[config.mk]
export PLATFORM = asap7
export DESIGN_NAME = mix_column_seq
export DESIGN_NICKNAME = d
export VERILOG_FILES = /design/src/rtl/aes_pkg.sv /design/src/rtl/gf_mul.sv /design/src/rtl/mix_column_seq.sv
export SDC_FILE = /design/constraint.sdc
export NUM_CORES = 1
export LEC_CHECK = 0
export BUFFER_PORTS_ARGS = -buffer_cell BUFx2_ASAP7_75t_R
export CAP_MARGIN = 15
export CELL_PAD_IN_SITES_DETAIL_PLACEMENT = 1
export CELL_PAD_IN_SITES_GLOBAL_PLACEMENT = 1
export CORE_ASPECT_RATIO = 1.4
export CORE_MARGIN = 1
export CORE_UTILIZATION = 50
export CORNER = WC
export CTS_BUF_LIST = BUFx8_ASAP7_75t_R BUFx16f_ASAP7_75t_R
export CTS_CLUSTER_DIAMETER = 5
export CTS_CLUSTER_SIZE = 30
export DETAILED_ROUTE_END_ITERATION = 7
export PLACE_DENSITY_LB_ADDON = 0.1
export SYNTH_ARGS = -nofsm -noshare
export SYNTH_HDL_FRONTEND = slang
export SYNTH_SLANG_ARGS = --single-unit
[constraint.sdc]
# times in ps, capacitances in fF
create_clock -name clk -period 1188 [get_ports clk]
set_input_delay 118.8 -clock clk [delete_from_list [all_inputs] [get_ports clk]]
set_output_delay 118.8 -clock clk [all_outputs]
set_load 2 [all_outputs]
[src/rtl/aes_pkg.sv]
// ---------------------------------------------------------------------------
// aes_pkg
//
// Shared definitions for the AES round datapath blocks.
//   - state_t      : engine FSM states (IDLE / CALC / DONE)
//   - GF_RED       : reduction constant applied when a byte shifted left
//                    overflows bit 7 (low byte of x^8+x^4+x^3+x+1)
//   - MIX_FWD_ROW  : MixColumns coefficient row 0, packed {c0,c1,c2,c3}
//   - MIX_INV_ROW  : InvMixColumns coefficient row 0, packed {c0,c1,c2,c3}
// Row r of either matrix is row 0 rotated right by r byte positions.
// ---------------------------------------------------------------------------
package aes_pkg;

  typedef enum logic [1:0] {
    IDLE = 2'd0,
    CALC = 2'd1,
    DONE = 2'd2
  } state_t;

  localparam logic [7:0]  GF_RED      = 8'h1B;
  localparam logic [31:0] MIX_FWD_ROW = {8'h02, 8'h03, 8'h01, 8'h01};
  localparam logic [31:0] MIX_INV_ROW = {8'h0E, 8'h0B, 8'h0D, 8'h09};

  // Rotate a packed coefficient row right by r byte positions.
  function automatic logic [31:0] rot_row(input logic [31:0] row0,
                                          input logic [1:0]  r);
    logic [31:0] res;
    case (r)
      2'd0:    res = row0;
      2'd1:    res = {row0[7:0],  row0[31:8]};
      2'd2:    res = {row0[15:0], row0[31:16]};
      default: res = {row0[23:0], row0[31:24]};
    endcase
    return res;
  endfunction

endpackage

[src/rtl/gf_mul.sv]
// ---------------------------------------------------------------------------
// gf_mul
//
// Combinational 8x8 multiplier over GF(2^8) with field polynomial 0x11B.
// Shift-and-XOR: for each set bit of b the current multiple of a is XORed
// into the product, and a is doubled (xtime) with a conditional 0x1B
// reduction. All intermediates stay 8 bits wide.
//
// Ports:
//   a  input  [7:0]  multiplicand
//   b  input  [7:0]  multiplier
//   p  output [7:0]  product a*b in GF(2^8)
// ---------------------------------------------------------------------------
module gf_mul
  import aes_pkg::*;
(
  input  logic [7:0] a,
  input  logic [7:0] b,
  output logic [7:0] p
);

  logic [7:0] acc;
  logic [7:0] mult;

  always_comb begin
    acc  = 8'h00;
    mult = a;
    for (int i = 0; i < 8; i++) begin
      if (b[i]) begin
        acc = acc ^ mult;
      end
      // xtime: shift left, fold the overflow bit back with 0x1B
      if (mult[7]) begin
        mult = {mult[6:0], 1'b0} ^ GF_RED;
      end else begin
        mult = {mult[6:0], 1'b0};
      end
    end
  end

  assign p = acc;

endmodule

[src/rtl/mix_column_seq.sv]
// ---------------------------------------------------------------------------
// mix_column_seq
//
// Sequential AES MixColumns engine. One 32-bit column is accepted, then one
// output row is computed per cycle (four GF(2^8) products XORed together),
// and the finished column is presented with a valid/ready handshake.
//
// Handshakes: a transfer happens on a rising edge where valid and ready are
// both high. The producer holds data and valid stable until that edge; ready
// may be high without valid. in_valid is ignored while in_ready is low.
//
// Optional build macro INV_MIX_EN: adds the inv port; inv=1 at acceptance
// selects the InvMixColumns coefficients. Without it only the forward
// coefficients exist.
//
// Ports:
//   clk        input        rising-edge clock
//   rst        input        synchronous active-high reset
//   in_valid   input        col_in valid
//   in_ready   output       engine idle and able to accept a column
//   col_in     input [31:0] column, [31:24]=a0 (row 0) .. [7:0]=a3
//   inv        input        (INV_MIX_EN only) 1 = InvMixColumns
//   out_valid  output       col_out valid
//   out_ready  input        consumer accepts col_out
//   col_out    output[31:0] result column, [31:24]=b0 .. [7:0]=b3
//   busy       output       engine not idle
//
// Timing: acceptance edge E0, rows 0..3 written on E1..E4, DONE and
// out_valid from E4; with out_ready high the handshake is at E5 and the
// next acceptance at E6.
// ---------------------------------------------------------------------------
module mix_column_seq
  import aes_pkg::*;
(
  input  logic        clk,
  input  logic        rst,
  input  logic        in_valid,
  output logic        in_ready,
  input  logic [31:0] col_in,
`ifdef INV_MIX_EN
  input  logic        inv,
`endif
  output logic        out_valid,
  input  logic        out_ready,
  output logic [31:0] col_out,
  output logic        busy
);

  state_t      state;
  logic [1:0]  r;
  logic [31:0] work;
  logic [31:0] result;
  logic [31:0] next_result;
  logic [31:0] row0;
  logic [31:0] coef;
  logic [7:0]  term [4];
  logic [7:0]  b_r;

`ifdef INV_MIX_EN
  logic inv_q;
  assign row0 = inv_q ? MIX_INV_ROW : MIX_FWD_ROW;
`else
  assign row0 = MIX_FWD_ROW;
`endif

  assign coef = rot_row(row0, r);

  // Four products of the current row: coef byte j times column byte j.
  for (genvar j = 0; j < 4; j++) begin : g_term
    gf_mul u_gf_mul (
      .a (coef[31-8*j -: 8]),
      .b (work[31-8*j -: 8]),
      .p (term[j])
    );
  end

  assign b_r = term[0] ^ term[1] ^ term[2] ^ term[3];

  // Result register with byte r replaced by the current row's output.
  always_comb begin
    next_result = result;
    case (r)
      2'd0:    next_result[31:24] = b_r;
      2'd1:    next_result[23:16] = b_r;
      2'd2:    next_result[15:8]  = b_r;
      default: next_result[7:0]   = b_r;
    endcase
  end

  assign in_ready = (state == IDLE) && !rst;
  assign busy     = (state != IDLE);

  always_ff @(posedge clk) begin
    if (rst) begin
      state     <= IDLE;
      r         <= 2'd0;
      work      <= 32'h0;
      result    <= 32'h0;
      col_out   <= 32'h0;
      out_valid <= 1'b0;
`ifdef INV_MIX_EN
      inv_q     <= 1'b0;
`endif
    end else begin
      case (state)
        IDLE: begin
          if (in_valid) begin
            work  <= col_in;
            r     <= 2'd0;
`ifdef INV_MIX_EN
            inv_q <= inv;
`endif
            state <= CALC;
          end
        end
        CALC: begin
          result <= next_result;
          r      <= r + 2'd1;
          if (r == 2'd3) begin
            // next_result already holds row 3, so the whole column
            // lands in col_out in a single write.
            col_out   <= next_result;
            out_valid <= 1'b1;
            state     <= DONE;
          end
        end
        DONE: begin
          if (out_ready) begin
            out_valid <= 1'b0;
            state     <= IDLE;
          end
        end
        default: begin
          out_valid <= 1'b0;
          state     <= IDLE;
        end
      endcase
    end
  end

endmodule
## After elaboration in Yosys (flattened, before gate mapping)

Cells that the tools add are included.
Widths: inputs -> output; s select.

- Reduce and logical (&&, ||, !) cells: 12
- Muxes and demuxes: 74
- Add/subtract/negate cells: 1
- Equal/unequal tests: 8
- Bitwise logic cells: 60

Operator list:

| operator | count |
|---|---|
| $mux 8 | 35 |
| $xor 8x8->8 | 28 |
| $mux 5 | 28 |
| $not 4->4 | 27 |
| $pmux 26 s3 | 1 |
| $mux 2 | 5 |
| $xor 8x6->8 | 1 |
| $xor 8x7->8 | 1 |
| $eq 2x2->1 const B | 3 |
| $ne 2x2->1 const B | 3 |
| $pmux 2 s3 | 1 |
| $reduce_and 2->1 | 3 |
| $reduce_and 3->1 | 2 |
| $xor 2x5->5 | 1 |
| $eq 2x1->1 const B | 2 |
| $logic_not 2->1 | 2 |
| $not 2->4 | 1 |
| $pmux 2 s2 | 1 |
| $reduce_bool 2->1 | 2 |
| $pmux 1 s3 | 1 |
| $reduce_or 3->1 | 1 |
| $add 2x1->2 const B | 1 |
| $mux 1 | 2 |
| $logic_and 1x1->1 | 1 |
| 2 further kinds | 2 |

- Output and inout bits: 35
- Flip-flop bits (word level): 101
- Word-level logic and storage cells: 161

## Longest topological paths before layout

Gate-level depths: netlist of run 1.

- Depth after elaboration: 22
- Gate-level depth with buffers: 10
- Depth with buffers taken out: 7

## By module

Synthesis of run 1 repeated with hierarchy kept, for this count alone.

- Cells, all modules: 1297
- Area, all modules: 169.886 µm²

By module, submodules not included:

| module | cells an instance | times used | area an instance (µm²) | sequential area each (µm²) |
|---|---|---|---|---|
| gf_mul | 200 | 4 | 25.865 | 0.000 |
| mix_column_seq | 497 | 1 | 66.426 | 27.119 |

## Worst setup path before layout of run 1

OpenSTA, ideal clock, no wires.

- Kind: flip-flop to flip-flop
- Start point: register r[0]
- End point: register result[11]
- Slack: 712.5 ps
- Library setup time: 27.3 ps
- Data required time: 1160.7 ps
- Stages on the path, launching flop included: 9
- Arrival time: 448.2 ps
- Period minus slack after synthesis: 475.5 ps
- Path buffers: 2
- Path through: DFFHQNx1 -> INVx2 -> BUFx2 -> AOI211x1 -> OA211x2 -> AOI221x1 -> XOR2x1 -> OA211x2 -> BUFx3

- Word-level cells in the longest chain between the ends: 21
- Elaborated cells on any way between the ends: 84
- Those cells by class: eq/ne: 2; mux: 42; bitwise: 39; reduce/logical: 1

Ends and longest elaborated chain:

| item | RTL line | RTL |
|---|---|---|
| start, declared | mix_column_seq.sv:50 | `logic [1:0] r;` |
| start signal, assigned | mix_column_seq.sv:118 | `r <= r + 2'd1;` |
| $eq 2x2->1 (tied with other cells) | aes_pkg.sv:28, mix_column_seq.sv:82 |  |
| $pmux 26 s3 | aes_pkg.sv:28 | `case (r)` |
| $mux 5 (tied with other cells) | gf_mul.sv:33 | `if (mult[7]) begin` |
| $not 4->4 (no source line) or $mux 5 (tied branches) | -- |  |
| $mux 5 | gf_mul.sv:33 |  |
| $xor 8x6->8 (tied with other cells) | gf_mul.sv:30 | `acc = acc ^ mult;` |
| $mux 8 or $mux 5 (tied branches) | gf_mul.sv:29, gf_mul.sv:33 |  |
| $xor 8x7->8 or $xor 8x8->8 (tied branches) | gf_mul.sv:30 |  |
| (+3 left out) | -- |  |
| $xor 8x8->8 | gf_mul.sv:30 |  |
| $mux 8 | gf_mul.sv:29 | `if (b[i]) begin` |
| $xor 8x8->8 | gf_mul.sv:30 |  |
| $mux 8 | gf_mul.sv:29 |  |
| $xor 8x8->8 | gf_mul.sv:30 |  |
| $mux 8 | gf_mul.sv:29 |  |
| $xor 8x8->8 (3 in a row) | mix_column_seq.sv:77 | `assign b_r = term[0] ^ term[1] ^ term[2] ^ term[3];` |
| $mux 8 (*) | mix_column_seq.sv:82 | `case (r)` |
| end signal, assigned | mix_column_seq.sv:117 | `result <= next_result;` |
| end, declared | mix_column_seq.sv:52 | `logic [31:0] result;` |

Every way passes the cells marked *; elsewhere a longest branch is shown, timed or not.
A chain may end at the register's enable or synchronous reset.

## Final worst setup path of run 1

- Start point: register r[1]
- End point: register result[11]

The elaborated chain is that of the path after synthesis.

==> results of run 1 <==
[tightest hold or removal path, stage by stage]
cell,delay (ps)
BUFx2,21
OR3x1,25
AOI21x1,13
[report_power, final]
group | total, mW | switching, mW | internal, mW | leakage [nW]
Sequential | 0.0857 | 0.00734 | 0.0781 | 247
Combinational | 0.0462 | 0.0210 | 0.0245 | 739
Clock | 0.0525 | 0.0262 | 0.0262 | 43.1
[worst max path at each step]
stage	slack, ps	cells after the start	start	end
after floorplan	712	8	r[0]	result[11]
after global placement	513	8	r[1]	result[19]
after detailed placement	503	8	r[1]	result[11]
after CTS	503	8	r[1]	result[11]
after global routing	473	8	r[1]	result[11]
final	495	8	r[1]	result[11]
[metrics by stage]
| stage | cells | utilization | hold slack, ps | total power [mW] |
|---|---|---|---|---|
| 3_5_place_dp | 748 | 0.504 | 87.4 | 0.135 |
| 3_3_place_gp | 748 | 0.504 | 86.4 | 0.134 |
| 6_report | 764 | 0.518 | 77.4 | 0.184 |
| 5_1_grt | 764 | 0.518 | 73.2 | 0.190 |
| 4_1_cts | 764 | 0.518 | 75.9 | 0.185 |
| 2_1_floorplan | 689 | - | 82.6 | 0.132 |
[layer usage]
metal	routed length (um)	GRT usage
M2	572	0.168
M3	913	0.207
M4	68	0.0221
M5	61	0.0276
M6	0	0
M7	0	0
[state kept, by name (all words and copies together), names as in the netlist]
name,flops
col_out,32
work,32
result,24
r,2
state,2
out_valid,1
[cells in the mapped netlist (13+ instances only)]
cell | number | share of area
AND3x1 | 21 | 0.022
NAND2x1 | 84 | 0.086
AND2x2 | 14 | 0.014
OA21x2 | 14 | 0.017
NOR2x1 | 17 | 0.017
OR3x1 | 24 | 0.025
OA211x2 | 78 | 0.11
AO21x1 | 30 | 0.031
INVx1 | 67 | 0.034
DFFHQNx1 | 93 | 0.32
XOR2x2 | 13 | 0.024
XNOR2x2 | 21 | 0.040
BUFx2 | 109 | 0.093
[cell type report]
| class | instances | area [sq um] | share of cell area |
|---|---|---|---|
| multi-input cells | 400 | 44.6 | 0.520 |
| flip-flops and latches | 93 | 27.1 | 0.316 |
| repair buffers | 74 | 5.41 | 0.0630 |
| well taps | 112 | 3.27 | 0.0380 |
| inverters | 69 | 3.08 | 0.0358 |
| clock buffers | 10 | 1.90 | 0.0221 |
| clock inverters | 6 | 0.437 | 0.00509 |
[cells by family (layout without fill, tap and decap cells)]
kind of cell	count (synthesis)	count (layout)	synth area share
simple gates	180	180	0.188
buf+inv	196	159	0.158
flops	93	93	0.318
compound gates	177	177	0.253
xor+xnor	43	43	0.0825
==> reports/results.tsv, run 1 <==
stage	metric	value	unit
status	status	complete, no violations	
setup_path	critPathTopFamily	buffers and inverters	
logic_synthesis	ys_warn_count	1	
final_layout	nets	683	
floorplanning	pin_count	71	
place	finalWeightedCongestion	0.540	
hold_path	hold_depth	3	
timing	worst_pin_slew	249	ps
logic_synthesis	synthDistinctLibCells	38	
setup_path	cpPeakStageDelay	138	ps
final_layout	final_cell_mix	DFFHQNx1 (91), NAND2x1 (84), OA211x2 (78), BUFx2 (73), INVx1 (68)	
setup_path	crit_type	reg2reg	
timing	period_needed	693	ps
clock_tree	cts_resized	0	
route	drtIter0Drc	171	
timing	setup_viol	0	
clock_tree	clk_pin_slew_worst_paths	28	ps
final_layout	n_fill_cell	1149	
place	hpwl	1220	um
clock_tree	cts_setup_buffers	0	
global_route	grt.overflow.total	0	
clock_tree	cts_buffers	9	
floorplanning	die_h	17.4	um
setup_path	path_common_cell	OA211x2	
logic_synthesis	dominantRegCellSynth	DFFHQNx1	
floorplanning	dieArea	227	sq um
setup_path	r2r_cells	8	
setup_path	crit_chain	BUFx2 -> INVx3 -> OA211x2 -> OR3x1 -> XOR2x2 -> XNOR2x1 -> XOR2x1 -> OA211x2	
route	drtAntennaViolNets	0	
setup_path	regToRegSetupSlack	495	ps
flow_run	drv_cap	0	
pwr	vdd_ir_drop_max	0.00119	V
floorplanning	fp.coreArea	166	sq um
place	io_buffers	70	
setup_path	crit_required	1246	ps
floorplanning	start_util	0.514	
route	num_vias	5356	
setup_path	r2r-start	r[1]	
final_layout	n_antenna_cell	0	
route	first_pass_iters	4	
global_route	grt.total_usage	0.0885	
place	place_area	83.5	sq um
timing	fin_ws	495	ps
route	wl	1620	um
clock_tree	h-tree-depth	3	
hold_path	hold_path.class	in2reg	
clock_tree	clock_latency	79	ps
logic_synthesis	syn_avg_cell_area	0.124	sq um
global_route	grt_max_degree	60	
final_layout	layout_commonest_cell	DFFHQNx1	
global_route	grt_pass1_vias	5342	
timing	relSlewSlack	0.221	
setup_path	endpoint_kind	register	
pwr	power_density	2150	mW/mm^2
setup_path	crit_slowest_cell	DFFHQNx2	
clock_tree	cts_buffer_depth	2	
route	drc	0	
setup_path	startpoint_type	register	
timing	fmax	1440	MHz
hold_path	min_from	out_ready	
clock_tree	postCtsHoldBufs	0	
global_route	grt_pass1_wl	2560	um
floorplanning	rows	56	
timing	final.setup_skew	5.33	ps
logic_synthesis	ys_seq_area_frac	0.318	
hold_path	hold_path_end	state[1]	
final_layout	fin_area	85.9	sq um
setup_path	cp_num_buf_inv	2	
place	dp_slack	503	ps
timing	rsz0062_at_grt	no	
pwr	p_leak	1030	nW
logic_synthesis	syn_area	85.2	sq um
route	vias_per_cell	7.01	
setup_path	r2r-end	result[11]	
logic_synthesis	async_reset_ff_frac	0	
timing	timing.setup.tns	0	ps
clock_tree	cts-root-buf	BUFx8	
timing	fin_crit_sh	0.583	
floorplanning	die_w	13.0	um
logic_synthesis	netlist_instances	689	
final_layout	layout-drive-gt1-share	0.387	
setup_path	cp_max_fo	29	
logic_synthesis	synth_seq_cells	93	
route	wl_per_cell	2.12	um
clock_tree	cts_tree	built	
final_layout	syn_to_final_growth	0.769	%
timing	finalMaxSlewViolations	0	
logic_synthesis	syn_nets	725	
clock_tree	cts.sinks	93	
timing	hold_viol_final	0	
setup_path	crit_arrival	751	ps
Note: power is estimated with default switching activity, not from simulation.
==> run 2: changes to the inputs <==
--- a/config.mk
+++ b/config.mk
@@ -11,7 +11,7 @@
 export CELL_PAD_IN_SITES_GLOBAL_PLACEMENT = 1
 export CORE_ASPECT_RATIO = 1.4
 export CORE_MARGIN = 1
-export CORE_UTILIZATION = 50
+export CORE_UTILIZATION = 47
 export CORNER = WC
 export CTS_BUF_LIST = BUFx8_ASAP7_75t_R BUFx16f_ASAP7_75t_R
 export CTS_CLUSTER_DIAMETER = 5
==> constraint.sdc (replaced) <==
# times in ps, capacitances in fF
create_clock -name clk -period 660 [get_ports clk]
set_input_delay 66 -clock clk [delete_from_list [all_inputs] [get_ports clk]]
set_output_delay 66 -clock clk [all_outputs]
set_load 2 [all_outputs]
==> run 2 against run 1 <==
Net effect: sequential power grew 77%; worst setup slack worse by 370 ps; cell count grew 1.3%; first-iteration DRC count down 21%; design area increased by 1.1%; fmax up 30%; die area grew 5.5%; core utilization fell by 2.9 points; clock power rose by 87%; count of clock-buffer cells in the layout grew 1; global-route usage shrank 0.17 points; register-to-register slack worse by 370 ps; largest cell class unchanged.
==> reports/results.tsv, run 2 (same netlist as run 1, synthesis figures left out) <==
stage	metric	value	unit	change
pwr	vdd_ir_drop_max	0.00105	V	-11%
setup_path	cp_num_buf_inv	1		-1
final_layout	layout_commonest_cell	DFFHQNx1		
timing	worst_pin_slew	196	ps	-53.6 ps
timing	rsz0062_at_grt	no		
route	num_vias	5385		+0.54%
clock_tree	cts_setup_buffers	0		unchanged
setup_path	crit_required	719	ps	-527 ps
setup_path	cpPeakStageDelay	101	ps	-38 ps
final_layout	final_cell_mix	DFFHQNx1 (91), NAND2x1 (84), OA211x2 (78), BUFx2 (77), INVx1 (66)		
hold_path	hold_path_end	state[1]		
floorplanning	pin_count	71		unchanged
timing	setup_viol	0		unchanged
timing	hold_viol_final	0		unchanged
timing	finalMaxSlewViolations	0		unchanged
global_route	grt_pass1_wl	2630	um	+2.7%
timing	timing.setup.tns	0	ps	unchanged
clock_tree	cts_resized	0		unchanged
route	drtIter0Drc	135		-21%
setup_path	startpoint_type	register		
hold_path	hold_path.class	in2reg		
route	wl_per_cell	2.18	um	+3.2%
route	wl_m4	54	um	-21%
timing	fmax	1880	MHz	+30%
timing	period_needed	531	ps	-162 ps
clock_tree	cts_tree	built		
floorplanning	dieArea	240	sq um	+5.5%
final_layout	nets	690		+1.0%
timing	fin_ws	129	ps	-366 ps
clock_tree	clock_latency	80	ps	about the same
route	drc	0		unchanged
setup_path	r2r-start	r[1]		
setup_path	regToRegSetupSlack	129	ps	-366 ps
place	finalWeightedCongestion	0.549		+1.7%
flow_run	drv_cap	0		unchanged
timing	hold_slack	26.4	ps	-51.0 ps
timing	relSlewSlack	0.389		+0.168
setup_path	crit_chain	BUFx3 -> AND2x4 -> AO21x1 -> AOI22x1 -> XOR2x2 -> XNOR2x1 -> XOR2x1 -> OA211x2		
setup_path	r2r_cells	8		unchanged
route	drtAntennaViolNets	0		unchanged
place	dp_slack	131	ps	-372 ps
setup_path	critPathTopFamily	XOR/XNOR gates		
clock_tree	cts.sinks	93		unchanged
setup_path	cp_max_fo	26		-10%
global_route	grt_pass1_vias	5392		+0.94%
clock_tree	h-tree-depth	3		unchanged
setup_path	cp_num_cells	8		unchanged
floorplanning	fp.coreArea	178	sq um	+7.1%
route	highest_layer	M5		
pwr	p_leak	1050	nW	+1.8%
floorplanning	die_h	17.9	um	+2.8%
timing	fin_crit_sh	0.805		+0.222
route	wl	1690	um	+4.5%
setup_path	crit_slowest_cell	DFFHQNx2		
final_layout	reg.largest.list	col_out: 32 flops, work: 32 flops, result: 24 flops		
clock_tree	cts_buffer_depth	2		unchanged
place	hpwl	1270	um	+4.2%
pwr	power_density	3860	mW/mm^2	+80%
hold_path	hold_depth	3		unchanged
clock_tree	clk_pin_slew_worst_paths	28	ps	about the same
timing	final.setup_skew	5.32	ps	-0.0116 ps
clock_tree	cts-root-buf	BUFx8		
setup_path	r2r-end	result[19]		
setup_path	crit_arrival	590	ps	-161 ps
place	io_buffers	70		unchanged
route	vias_per_cell	6.96		-0.76%
global_route	grt_max_degree	55		-8.3%
global_route	grt.overflow.total	0		unchanged
status	status	complete, no violations		
floorplanning	rows	58		+3.6%
floorplanning	start_util	0.480		-0.0343
route	dr_wl_m3	990	um	+8.4%
floorplanning	die_w	13.4	um	+2.7%
setup_path	crit_type	reg2reg		
hold_path	min_from	out_ready		
route	wl_m2	590	um	+3.1%
final_layout	layout-drive-gt1-share	0.395		+0.00863
final_layout	n_antenna_cell	0		unchanged
global_route	grt.total_usage	0.0868		-0.00169
setup_path	endpoint_kind	register		
final_layout	syn_to_final_growth	1.83	%	
clock_tree	postCtsHoldBufs	0		unchanged
clock_tree	cts_buffers	9		unchanged
route	first_pass_iters	4		unchanged
[run 2: cell count changes in the layout (fill, tap and decap cells not counted), sizes merged]
cell  change
INV       -2
BUF       +8
[run 2: worst max-delay path by stage]
stage               from    endpoint  slack, ps
global route        r[1]  result[11]        109
CTS                 r[1]  result[19]        131
floorplan           r[0]  result[11]        184
global placement    r[1]  result[19]        138
detailed placement  r[1]  result[27]        131
finish              r[1]  result[19]        129
[run 2: per-layer routing]
| metal | vias up | GRT usage |
|---|---|---|
| M3 | 161 | 0.212 |
| M1 | 2160 | - |
| M2 | 3004 | 0.158 |
| M5 | 0 | 0.0270 |
| M4 | 60 | 0.0185 |
| M7 | - | 0 |
| M6 | 0 | 0 |
[run 2: where the power goes]
| part | leakage, nW | switching (mW) | internal [mW] | total [mW] |
|---|---|---|---|---|
| sequential | 247 | 0.0114 | 0.141 | 0.152 |
| clock | 45.7 | 0.0472 | 0.0507 | 0.0980 |
| combinational | 755 | 0.0399 | 0.0444 | 0.0850 |
| total | 1050 | 0.0985 | 0.236 | 0.335 |
[run 2: layout make-up]
type	instances	area [sq um]
Sequential cell	93	27.1
Fill cell	1186	90.8
Clock buffer	11	2.07
Tap cell	116	3.38
Inverter	69	3.08
Timing Repair Buffer	81	6.11
Clock inverter	4	0.350
Multi-Input combinational cell	400	44.6
[run 2: stage by stage]
stage          power [mW]  utilization  cells  cell area, sq um
2_1_floorplan       0.237            -    689              85.2
3_3_place_gp        0.241        0.475    759              84.3
3_5_place_dp        0.242        0.475    759              84.3
4_1_cts             0.337        0.489    774              86.8
5_1_grt             0.345        0.489    774              86.8
6_report            0.335        0.489    774              86.8
[run 2: tightest hold or removal path, stage by stage]
cell,delay (ps)
BUFx2,21
OR3x1,25
AOI21x1,13
==> run 3: changes to the inputs <==
--- a/config.mk
+++ b/config.mk
@@ -5,13 +5,14 @@
 export SDC_FILE = /design/constraint.sdc
 export NUM_CORES = 1
 export LEC_CHECK = 0
+export ABC_AREA = 1
 export BUFFER_PORTS_ARGS = -buffer_cell BUFx2_ASAP7_75t_R
 export CAP_MARGIN = 15
 export CELL_PAD_IN_SITES_DETAIL_PLACEMENT = 1
 export CELL_PAD_IN_SITES_GLOBAL_PLACEMENT = 1
 export CORE_ASPECT_RATIO = 1.4
 export CORE_MARGIN = 1
-export CORE_UTILIZATION = 47
+export CORE_UTILIZATION = 42
 export CORNER = WC
 export CTS_BUF_LIST = BUFx8_ASAP7_75t_R BUFx16f_ASAP7_75t_R
 export CTS_CLUSTER_DIAMETER = 5
==> constraint.sdc (replaced) <==
# times in ps, capacitances in fF
create_clock -name clk -period 470 [get_ports clk]
set_input_delay 47 -clock clk [delete_from_list [all_inputs] [get_ports clk]]
set_output_delay 47 -clock clk [all_outputs]
set_load 2 [all_outputs]
==> run 3 against run 2 <==
Net effect: the flow now finishes with violations (setup timing); synthesized area decreased by 6.0%; combinational power rose by 82%; total power is 48% higher; synthesized cell count shrank 5.8%; largest cell class unchanged.
==> reports/results.tsv, run 3 <==
stage	metric	value	unit	change
logic_synthesis	yosysMostFrequentCell	DFFHQNx1		
logic_synthesis	synthXorXnorAreaFrac	0.127		+0.0446
floorplanning	fp.coreArea	188	sq um	+5.9%
final_layout	n_antenna_cell	0		unchanged
floorplanning	dieArea	251	sq um	+4.5%
timing	fmax	2010	MHz	+6.9%
status	violations	setup timing		
floorplanning	rows	60		+3.4%
route	num_vias	5147		-4.4%
global_route	grt_max_degree	53		-3.6%
logic_synthesis	async_reset_ff_frac	0		unchanged
flow_run	drv_cap	0		unchanged
floorplanning	start_util	0.426		-0.0539
route	vias_per_cell	6.15		-12%
logic_synthesis	ys_warn_count	1		unchanged
logic_synthesis	dominantRegCellSynth	DFFHQNx1		
clock_tree	cts_tree	built		
final_layout	final_cell_mix	DFFHQNx1 (92), BUFx2 (90), INVx1 (85), AO21x1 (78), AOI21x1 (78)		
logic_synthesis	syn_area	80.1	sq um	-6.0%
setup_path	crit_arrival	556	ps	-34 ps
route	drtAntennaViolNets	0		unchanged
place	dp.cells	814		+7.2%
final_layout	nets	748		+8.4%
logic_synthesis	ys_seq_area_frac	0.339		+0.0203
logic_synthesis	synthTopCellsByArea	DFFHQNx1 (34%), AOI21x1 (11%), XOR2x2 (9.2%), AO21x1 (8.5%), NOR2x1 (6.4%)		
logic_synthesis	synth_seq_cells	93		unchanged
timing	relSlewSlack	0.359		-0.0294
logic_synthesis	syn_avg_cell_area	0.123	sq um	-0.19%
logic_synthesis	synthDistinctLibCells	28		-26%
global_route	grt_pass1_vias	5349		-0.80%
clock_tree	clock_latency	79	ps	about the same
route	wl_m4	69	um	+28%
logic_synthesis	synth_compound_area_frac	0.254		+0.000491
setup_path	startpoint_type	register		
floorplanning	pin_count	71		unchanged
timing	finalMaxSlewViolations	0		unchanged
timing	period_needed	497	ps	-34.2 ps
final_layout	syn_to_final_growth	13.3	%	
place	hpwl	1240	um	-2.2%
setup_path	crit_type	reg2reg		
route	wl_per_cell	1.93	um	-11%
timing	rsz0062_at_grt	yes		
clock_tree	postCtsHoldBufs	0		unchanged
clock_tree	clk_pin_slew_worst_paths	29	ps	about the same
global_route	grt.total_usage	0.0833		-0.00356
route	wl_m2	576	um	-2.4%
logic_synthesis	netlist_instances	649		-5.8%
logic_synthesis	yosys.area_share.simple	0.161		-0.0268
final_layout	reg.largest.list	col_out: 32 flops, work: 32 flops, result: 24 flops		
place	finalWeightedCongestion	0.523		-4.7%
global_route	grt_pass1_wl	2620	um	-0.49%
place	dp_slack	-53.5	ps	-184 ps
timing	timing.setup.tns	-699	ps	-699 ps
pwr	vdd_ir_drop_max	0.00151	V	+43%
timing	fin_ws	-26.8	ps	-156 ps
logic_synthesis	syn_nets	685		-5.5%
route	drtIter0Drc	101		-25%
global_route	grt.overflow.total	0		unchanged
logic_synthesis	synth_comb_area_leader	compound AO/OA/AOI/OAI gates		
timing	final.setup_skew	4.67	ps	-0.649 ps
route	wl	1620	um	-4.3%
pwr	p_leak	1160	nW	+10%
route	dr_wl_m3	922	um	-6.9%
final_layout	final_cells	837		+8.1%
logic_synthesis	synth_top_cell_by_area	DFFHQNx1		
setup_path	endpoint_kind	register		
logic_synthesis	synth_top_cell_area_share	0.339		+0.0203
setup_path	crit_required	529	ps	-190 ps
floorplanning	die_w	13.7	um	+2.2%
clock_tree	cts-root-buf	BUFx8		
logic_synthesis	synth_adder_area_share	0		unchanged
timing	fin_crit_sh	1.06		+0.252
timing	hold_viol_final	0		unchanged
clock_tree	h-tree-depth	3		unchanged
timing	worst_pin_slew	205	ps	+9.41 ps
hold_path	hold_path.class	in2reg		
route	first_pass_iters	4		unchanged
final_layout	layout-drive-gt1-share	0.363		-0.0325
final_layout	finish.utilization	0.483		-0.00603
clock_tree	cts_buffers	9		unchanged
pwr	power_density	5460	mW/mm^2	+41%
route	drc	0		unchanged
clock_tree	cts_buffer_depth	2		unchanged
setup_path	cp_max_fo	8		-69%
timing	hold_slack	25.0	ps	-1.36 ps
floorplanning	die_h	18.3	um	+2.3%
final_layout	layout_commonest_cell	DFFHQNx1		
logic_synthesis	synth_common_cells	DFFHQNx1 (93), INVx1 (86), AO21x1 (78), AOI21x1 (78), NOR2x1 (59)		
place	io_buffers	70		unchanged
clock_tree	cts.sinks	93		unchanged
status	status	finished with violations		
timing	setup_viol	55		+55
==> run 3: path summary, 6_finish.rpt <==
check / startpoint / endpoint / slack, ps / cells after the start
worst min register to register: col_out[5] / col_out[5] / 95 / 1
worst max-delay path: r[1] / col_out[2] / -27 / 9
worst max register to register: r[1] / col_out[2] / -27 / 9
worst min-delay path: col_in[5] / work[5] / 25 / 3
==> run 3: layout make-up <==
type,count,area (sq um)
Fill cell,1298,97.3
Tap cell,120,3.50
Inverter,89,3.99
Sequential cell,93,27.1
Clock buffer,11,1.92
Multi-Input combinational cell,400,43.6
Clock inverter,5,0.612
Timing Repair Buffer,119,10.0
==> run 3: cell families after synthesis <==
group,count (synthesis)
AOI/OAI and AO/OA,194
xor gates and xnor gates,63
DFF,93
buffers and inverters,156
and+or+nand+nor,143
==> run 3: power breakdown <==
part | internal, mW | switching [mW] | total, mW | leakage (nW)
clock network | 0.0661 | 0.0670 | 0.133 | 42.4
registers | 0.199 | 0.00773 | 0.207 | 249
logic | 0.0734 | 0.0812 | 0.155 | 865
total | 0.338 | 0.156 | 0.495 | 1160
==> run 3: per-stage QoR <==
step	cell area [sq um]	total power [mW]
2_1_floorplan	80.1	0.344
3_3_place_gp	87.0	0.365
3_5_place_dp	87.0	0.367
4_1_cts	90.7	0.500
5_1_grt	90.8	0.512
6_report	90.8	0.495
==> run 3: repair_timing <==
| action | 4_1_cts | 5_1_grt |
|---|---|---|
| resized for setup | 15 | 1 |
| cloned | 0 | 0 |
| setup buffers | 7 | 0 |
| endpoints found under the setup margin | 56 | 56 |
| pin swaps | 6 | 3 |
==> run 3: metal layers <==
metal / share of wire / vias up / GRT usage
M1: - / 2142 / -
M2: 0.36 / 2820 / 0.160
M3: 0.57 / 132 / 0.195
M4: 0.043 / 53 / 0.0176
M5: 0.030 / 0 / 0.0278
M6: 0 / 0 / 0
M7: 0 / - / 0
==> run 3: critical path, cell delays in order (launching register included) <==
cell and delay, ps:
DFFHQNx2 110, BUFx3 43, INVx4 22, BUFx3 38, NOR2x1 18, XNOR2x2 48
XNOR2x2 53, XOR2x2 68, OR2x2 39, AND3x1 35
